==> config.mk <==
export PLATFORM = asap7
export DESIGN_NAME = conv_encoder
export DESIGN_NICKNAME = d
export VERILOG_FILES = /design/src/rtl/viterbi_pkg.sv /design/src/rtl/conv_branch_sym.sv /design/src/rtl/conv_encoder.sv
export SDC_FILE = /design/constraint.sdc
export NUM_CORES = 1
export LEC_CHECK = 0
export BUFFER_PORTS_ARGS = -buffer_cell BUFx4_ASAP7_75t_R
export CORE_ASPECT_RATIO = 0.6
export CORE_MARGIN = 1.5
export CORE_UTILIZATION = 40
export CORNER = TC
export CTS_CLUSTER_SIZE = 28
export DETAILED_ROUTE_END_ITERATION = 7
export HOLD_SLACK_MARGIN = 6.0
export SYNTH_ARGS = -nofsm -noshare
export SYNTH_HDL_FRONTEND = slang
export SYNTH_SLANG_ARGS = --single-unit
==> constraint.sdc <==
# times in ps, capacitances in fF
create_clock -name clk -period 440 [get_ports clk]
set_input_delay 22 -clock clk [delete_from_list [all_inputs] [get_ports clk]]
set_output_delay 22 -clock clk [all_outputs]
set_load 3 [all_outputs]
==> src/rtl/viterbi_pkg.sv <==
// Shared trellis definitions for the convolutional encoder and the Viterbi decoder.
// Both sides take generators and state encoding from here so branch labels always agree.
package viterbi_pkg;

  localparam int K          = 3;
  localparam int NUM_STATES = 4;

  localparam logic [2:0] G0_DEF = 3'b111;
  localparam logic [2:0] G1_DEF = 3'b101;

  // Trellis state is {sr[0], sr[1]}: most recent bit in the MSB.
  typedef logic [1:0] trellis_state_t;
  typedef logic [1:0] sym_t;

  typedef enum logic [1:0] {
    ENC_IDLE  = 2'd0,
    ENC_DATA  = 2'd1,
    ENC_TAIL1 = 2'd2,
    ENC_TAIL2 = 2'd3
  } enc_fsm_e;

endpackage

==> src/rtl/conv_branch_sym.sv <==
// One trellis branch: input bit and current state give the coded symbol and next state.
// Pure combinational so the decoder's branch-metric logic can reuse it unchanged.
module conv_branch_sym
  import viterbi_pkg::*;
#(
  parameter logic [2:0] G0 = G0_DEF,
  parameter logic [2:0] G1 = G1_DEF
) (
  input  logic           b,
  input  trellis_state_t state,
  output sym_t           sym,
  output trellis_state_t next_state
);

  logic [2:0] taps;

  // state already holds {sr[0], sr[1]}, which is the generator tap order after the input
  assign taps       = {b, state};
  assign sym        = {^(G0 & taps), ^(G1 & taps)};
  assign next_state = {b, state[1]};

endmodule

==> src/rtl/conv_encoder.sv <==
// Rate-1/2, K=3 convolutional encoder with valid/ready streaming and optional
// two-bit zero tail that terminates each frame in trellis state 00.
module conv_encoder
  import viterbi_pkg::*;
#(
  parameter logic [2:0] G0      = G0_DEF,
  parameter logic [2:0] G1      = G1_DEF,
  parameter bit         TAIL_EN = 1'b1,
  parameter int         CNT_W   = 16
) (
  input  logic             clk,
  input  logic             rst_n,
  input  logic             in_bit,
  input  logic             in_valid,
  input  logic             in_last,
  output logic             in_ready,
  output logic [1:0]       out_sym,
  output logic             out_valid,
  output logic             out_last,
  input  logic             out_ready,
  output logic [1:0]       enc_state,
  output logic [CNT_W-1:0] sym_count
);

  enc_fsm_e       state_q, state_d;
  trellis_state_t tstate_q, tstate_d;
  logic           out_valid_q, out_valid_d;
  sym_t           out_sym_q, out_sym_d;
  logic           out_last_q, out_last_d;
  logic [CNT_W-1:0] cnt_q, cnt_d;
  logic           clr_q, clr_d;

  logic           accepting;
  logic           tailing;
  logic           out_free;
  logic           in_hs;
  logic           tail_load;
  logic           out_hs;
  logic           br_b;
  sym_t           br_sym;
  trellis_state_t br_next;

  assign accepting = (state_q == ENC_IDLE) || (state_q == ENC_DATA);
  assign tailing   = (state_q == ENC_TAIL1) || (state_q == ENC_TAIL2);
  assign out_free  = !out_valid_q || out_ready;
  assign in_ready  = accepting && out_free;
  assign in_hs     = in_valid && in_ready;
  assign tail_load = tailing && out_free;
  assign out_hs    = out_valid_q && out_ready;

  // Tail bits are zeros fed through the same branch logic as data.
  assign br_b = accepting ? in_bit : 1'b0;

  conv_branch_sym #(
    .G0(G0),
    .G1(G1)
  ) u_branch (
    .b         (br_b),
    .state     (tstate_q),
    .sym       (br_sym),
    .next_state(br_next)
  );

  always_comb begin
    state_d     = state_q;
    tstate_d    = tstate_q;
    out_valid_d = out_hs ? 1'b0 : out_valid_q;
    out_sym_d   = out_sym_q;
    out_last_d  = out_last_q;

    if (in_hs) begin
      out_valid_d = 1'b1;
      out_sym_d   = br_sym;
      out_last_d  = in_last && !TAIL_EN;
      tstate_d    = br_next;
      if (in_last) begin
        state_d = TAIL_EN ? ENC_TAIL1 : ENC_IDLE;
      end else begin
        state_d = ENC_DATA;
      end
    end else if (tail_load) begin
      out_valid_d = 1'b1;
      out_sym_d   = br_sym;
      tstate_d    = br_next;
      if (state_q == ENC_TAIL1) begin
        out_last_d = 1'b0;
        state_d    = ENC_TAIL2;
      end else begin
        out_last_d = 1'b1;
        state_d    = ENC_IDLE;
      end
    end
  end

  // The final count of a frame stays visible for one cycle, then clears.
  always_comb begin
    cnt_d = clr_q ? '0 : cnt_q;
    clr_d = 1'b0;
    if (out_hs) begin
      cnt_d = cnt_d + {{(CNT_W-1){1'b0}}, 1'b1};
      clr_d = out_last_q;
    end
  end

  always_ff @(posedge clk) begin
    if (!rst_n) begin
      state_q     <= ENC_IDLE;
      tstate_q    <= '0;
      out_valid_q <= 1'b0;
      out_sym_q   <= '0;
      out_last_q  <= 1'b0;
      cnt_q       <= '0;
      clr_q       <= 1'b0;
    end else begin
      state_q     <= state_d;
      tstate_q    <= tstate_d;
      out_valid_q <= out_valid_d;
      out_sym_q   <= out_sym_d;
      out_last_q  <= out_last_d;
      cnt_q       <= cnt_d;
      clr_q       <= clr_d;
    end
  end

  assign out_sym   = out_sym_q;
  assign out_valid = out_valid_q;
  assign out_last  = out_last_q;
  assign enc_state = tstate_q;
  assign sym_count = cnt_q;

endmodule

==> run metrics, run 1 <==
Post-Syn Nets 165; commonest non-fill, non-tap cell in the layout BUFx4; Peak VDD IR 3190 uV; most frequent cells in the layout 28 x BUFx4, 27 x INVx1, 25 x DFFHQNx1; DR WL M3 154 microns; drt pass-1 iters 2; first-pass GRT wire length 620 microns; CP Class reg2reg; GPL Wtd Cong 0.509; cell family with most CP delay simple AND/OR/NAND/NOR gates; type of the worst min-delay path in2reg; clk slew on worst S/H paths 46 ps; Layout area overhead 22.2%; Psw 33.4 uW; slowest stage delay, CP 83 ps; vias 1452; Hold Path End state_q[1]$_SDFFE_PN0P_; sw frac 0.232; top-area cell type share of the netlist area 0.374; number of nets in the layout 195; Hold Crit Depth 3; hold buffers post-CTS 3; H-tree Lvls 1; WP data arrival 334 ps; Initial Util 0.424; Synth Instances 159; layout filler cell count 260; Internal Power 110 uW; dpl hpwl 299 microns; maximum clock rate 3360 MHz; worst-path cell chain INVx1, OR5x1, OR3x2, OR3x1, AOI21x1; Reg-to-Reg Start clr_q$_SDFF_PN0_; RSZ-0062 raised after global routing false; Antenna diodes 0; Die Area 101 sq um; Worst Path Buf+Inv 1; final setup vio count 0; area of the mapped netlist 19.5 sq um; Root Driver BUFx2; Comb pwr share 0.144; Routed Antenna Nets 0; Final Hold Viols 0; Pwr Density 6040 mW/mm^2; Lkg Pwr 23.7 nW; fin crit period 298 ps; M2 wire length 173 microns; cell taking the most area after synthesis DFFHQNx1; max-cap violations 0; largest net degree at the start of global routing 24; Vias/cell 6.42; IO Port Bufs 28; Max-slew headroom 0.739; highest routed layer M5; share of power burned in registers 0.499; Skew-Pair Late Insertion Delay 52 ps; Worst R2R Setup Slack 142 ps; synth unique cells 25; Clock Power Share 0.357; TritonCTS clock tree done; Synth area leaders DFFHQNx1 37%, INVx1 6.1%, AND3x1 5.4%; Die H 8.41 microns; Clock Tree Buf Depth 2; setup total negative slack 0 ps; sequential area share after synthesis 0.374; post-CTS sizing 0; GR Overflow Total 0; worst min-delay path startpoint in_last; outcome complete, no violations; # clock sinks 25; drt total wl 382 microns; I/O pins 29; crit path capture type flip-flop; DR WL/cell 1.69 microns; postcts setup bufs 0; core area 46.0 sq um; gr usage total 0.0476; CP max-delay cell OR5x1; Die W 12.0 microns; number of global-route vias before repair 1316; Req. time, crit path 476 ps; worst reg2reg path endpoint sym_count[15]$_SDFF_PN0_; number of cell rows 19; Avg Synthesized Cell Area 0.123 sq um; Slew Viols, Final 0; Setup crit start kind flip-flop; critical-path maximum fanout 11; placement-stage cell area 22.9 sq um; DRC viols 0; #FFs+latches synth 25; layout cell share with drive strength beyond 1 0.362; M4 wire len 38 microns; Starting DRT DRC Count 25; r2r worst-path depth 5; clock skew 5.30 ps; final instance area 23.8 sq um; final period utilization 0.677; Least-Margin Pin Slew 83.6 ps; Ys Warns 1; TritonCTS Buffers 3
## layout make-up
type	count	area, sq um	area share
Sequential cell	25	7.29	0.306
Clock buffer	4	0.656	0.0276
Multi-Input combinational cell	99	10.3	0.434
Timing Repair Buffer	33	3.24	0.136
Tap cell	38	1.11	0.0465
Inverter	27	1.18	0.0496
## worst min-delay path, cell delays in order
cell	delay (ps)
BUFx4	22
AND3x1	15
OA211x2	30
## metal layers
metal,global-route usage,vias to the layer above
M7,0,-
M4,0.0216,19
M2,0.115,745
M6,0,0
M1,-,594
M5,0.0141,0
M3,0.0819,94
## cells in the mapped netlist (all sizes together)
library cell	instances
AND2	8
OAI21	7
INV	27
XNOR2	7
OA211	5
DFFHQN	25
AND4	4
AOI211	1
AOI21	6
NAND2	4
OA21	8
OR3	13
NOR2	2
AO32	1
OR5	5
NOR3	1
AO21	5
AND3	12
OR4	5
OR2	5
BUF	8
## through the flow
stage          cells   util  total power [mW]  worst slack (ps)  hold WS, ps
6_report         226  0.518             0.144               142         17.0
2_1_floorplan    159      -            0.0894               172         25.6
3_5_place_dp     218  0.497            0.0953               150         56.3
4_1_cts          225  0.516             0.145               142         6.56
5_1_grt          226  0.518             0.148               131         13.5
3_3_place_gp     218  0.497            0.0951               153         56.3
## registers in the layout, indices dropped and copies added, names as in the netlist
| register | flops |
|---|---|
| out_valid | 1 |
| out_sym | 2 |
| enc_state | 2 |
| state_q | 2 |
| clr_q | 1 |
| out_last | 1 |
| sym_count | 16 |
## power by group through the flow
stage	Sequential [mW]	Clock [mW]	Combinational, mW
finish	0.0718	0.0513	0.0207
global route	0.0720	0.0544	0.0217
CTS	0.0718	0.0524	0.0208
detailed placement	0.0749	0	0.0203
global placement	0.0749	0	0.0203
floorplan	0.0744	0	0.0150
## how the worst max path moves through the flow
stage	endpoint	startpoint	depth (start not counted)	slack [ps]
floorplan	sym_count[15]$_SDFF_PN0_	sym_count[1]$_SDFF_PN0_	6	172
global placement	sym_count[15]$_SDFF_PN0_	sym_count[1]$_SDFF_PN0_	5	153
detailed placement	sym_count[15]$_SDFF_PN0_	sym_count[1]$_SDFF_PN0_	5	150
CTS	sym_count[15]$_SDFF_PN0_	clr_q$_SDFF_PN0_	5	142
global route	sym_count[15]$_SDFF_PN0_	clr_q$_SDFF_PN0_	5	131
finish	sym_count[15]$_SDFF_PN0_	clr_q$_SDFF_PN0_	5	142
## kinds of logic after synthesis
| logic type | Yosys count | share of synthesized area |
|---|---|---|
| AOI/OAI and AO/OA | 33 | 0.187 |
| DFF | 25 | 0.374 |
| xor gates and xnor gates | 7 | 0.0599 |
| buffers and inverters | 35 | 0.0951 |
| and+or+nand+nor | 59 | 0.284 |
(Power assumes the default switching activity.)
==> inputs of run 2 (changes only) <==
Clock period 440 ps to 270 ps, I/O delays scaled along.
==> run metrics, run 2 (synthesis gave the netlist of run 1 again) <==
Lkg Pwr 25.7 nW (was 23.7 nW); number of global-route vias before repair 1406 (was 1316); Hold Crit Depth 3 (unchanged); Skew-Pair Late Insertion Delay 52 ps (about the same); Least-Margin Pin Slew 65.6 ps (was 83.6 ps); TritonCTS Buffers 3 (unchanged); clock skew 6.21 ps (was 5.30 ps); hold_ws 14.3 ps (was 17.0 ps); max reg flops 16 (unchanged); Reg-to-Reg Start clr_q$_SDFF_PN0_ (unchanged); dpl hpwl 313 microns (was 299 microns); IO Port Bufs 28 (unchanged); Clock Tree Buf Depth 2 (unchanged); slowest stage delay, CP 63 ps (was 83 ps); critical-path maximum fanout 5 (was 11); Antenna diodes 0 (unchanged); Initial Util 0.424 (unchanged); postcts setup bufs 0 (unchanged); Pwr Density 9550 mW/mm^2 (was 6040 mW/mm^2); Routed Antenna Nets 0 (unchanged); final period utilization 0.971 (was 0.677); share of power burned in registers 0.495 (was 0.499); Worst R2R Setup Slack 8 ps (was 142 ps); DRC viols 0 (unchanged); Die Area 101 sq um (unchanged); core area 46.0 sq um (unchanged); # clock sinks 25 (unchanged); RSZ-0062 raised after global routing false (unchanged); Hold Path End sym_count[8]$_SDFF_PN0_ (was state_q[1]$_SDFFE_PN0P_); worst min-delay path startpoint rst_n (was in_last); drt total wl 401 microns (was 382 microns); layout cell share with drive strength beyond 1 0.394 (was 0.362); Die W 12.0 microns (unchanged); Internal Power 181 uW (was 110 uW); Comb pwr share 0.150 (was 0.144); Max-slew headroom 0.795 (was 0.739); number of nets in the layout 205 (was 195); GR Overflow Total 0 (unchanged); Layout area overhead 26.9% (was 22.2%); Vias/cell 6.34 (was 6.42); largest net degree at the start of global routing 24 (unchanged); sw frac 0.234 (was 0.232); crit path capture type flip-flop (unchanged); H-tree Lvls 1 (unchanged); Setup crit start kind flip-flop (unchanged); Slew Viols, Final 0 (unchanged); I/O pins 29 (unchanged); TritonCTS clock tree done (unchanged); DR WL/cell 1.70 microns (was 1.69 microns); Root Driver BUFx2 (unchanged); Peak VDD IR 4990 uV (was 3190 uV); max-cap violations 0 (unchanged); gr usage total 0.0499 (was 0.0476); CP max-delay cell DFFHQNx1 (was OR5x1); outcome complete, no violations (unchanged); Clock Power Share 0.355 (was 0.357); post-CTS sizing 0 (unchanged); Psw 55.2 uW (was 33.4 uW); hold buffers post-CTS 5 (was 3); worst-path cell chain INVx1, BUFx3, OR4x1, OR3x2, OR3x1, AOI21x1 (was INVx1, OR5x1, OR3x2, OR3x1, AOI21x1); CP Class reg2reg (unchanged); first-pass GRT wire length 664 microns (was 620 microns); Die H 8.41 microns (unchanged); setup total negative slack 0 ps (unchanged); fin crit period 262 ps (was 298 ps); clk slew on worst S/H paths 48 ps (was 46 ps); WP data arrival 298 ps (was 334 ps); vias 1496 (was 1452); Final Hold Viols 0 (unchanged); Starting DRT DRC Count 40 (was 25); worst reg2reg path endpoint sym_count[15]$_SDFF_PN0_ (unchanged); Req. time, crit path 306 ps (was 476 ps); final setup vio count 0 (unchanged); type of the worst min-delay path in2reg (unchanged); commonest non-fill, non-tap cell in the layout BUFx4 (unchanged); r2r worst-path depth 6 (was 5); most frequent cells in the layout 28 x BUFx4, 27 x INVx1, 25 x DFFHQNx1 (unchanged); number of cell rows 19 (unchanged); maximum clock rate 3810 MHz (was 3360 MHz); GPL Wtd Cong 0.509 (about the same); drt pass-1 iters 2 (unchanged)
run 2: changes by cell type in the layout (fill, tap and decap cells not counted):
| cell | previous run | this run |
|---|---|---|
| BUFx6f | 0 | 1 |
| BUFx2 | 7 | 9 |
| BUFx3 | 1 | 8 |
run 2: final cells by class:
type                    count  area [sq um]
clock buffers               4         0.656
fillers                   245          21.3
inverters                  27          1.18
multi-input cells          99          10.3
flip-flops and latches     25          7.29
well taps                  38          1.11
repair buffers             43          4.14
run 2: through the flow:
step	instance area (sq um)	worst slack, ps	util	instances	power [mW]
detailed placement	23.6	11.5	0.514	226	0.156
global route	24.7	2.09	0.537	236	0.242
CTS	24.6	8.78	0.536	235	0.237
global placement	23.6	15.6	0.514	226	0.156
floorplan	19.5	2.39	-	159	0.146
finish	24.7	7.71	0.537	236	0.236
run 2: worst max-delay path, delay by kind of cell (launching register included):
family,cells,cell delay [ps]
compound gates,1,13
buf+inv,2,51
flops,1,63
simple gates,3,117
run 2: power by group through the flow:
stage / clock network (mW) / logic [mW] / registers (mW)
after CTS: 0.0848 / 0.0354 / 0.117
after global placement: 0 / 0.0340 / 0.122
after global routing: 0.0881 / 0.0372 / 0.117
after detailed placement: 0 / 0.0343 / 0.122
after floorplan: 0 / 0.0244 / 0.121
final: 0.0838 / 0.0354 / 0.117
run 2: worst max path at each step:
stage	slack [ps]	start	cells past startpoint	to
2_1_floorplan	2	sym_count[1]$_SDFF_PN0_	6	sym_count[15]$_SDFF_PN0_
3_3_place_gp	16	sym_count[2]$_SDFF_PN0_	6	sym_count[5]$_SDFF_PN0_
3_5_place_dp	11	sym_count[2]$_SDFF_PN0_	6	sym_count[8]$_SDFF_PN0_
4_1_cts	9	clr_q$_SDFF_PN0_	6	sym_count[15]$_SDFF_PN0_
5_1_grt	2	sym_count[2]$_SDFF_PN0_	6	sym_count[5]$_SDFF_PN0_
6_report	8	clr_q$_SDFF_PN0_	6	sym_count[15]$_SDFF_PN0_
run 2: per-layer routing:
| layer | GRT usage | wire, microns | part of all wire |
|---|---|---|---|
| M7 | 0 | 0 | 0 |
| M6 | 0 | 0 | 0 |
| M5 | 0.0162 | 18 | 0.045 |
| M4 | 0.0204 | 31 | 0.077 |
| M3 | 0.0876 | 163 | 0.41 |
| M2 | 0.120 | 187 | 0.47 |
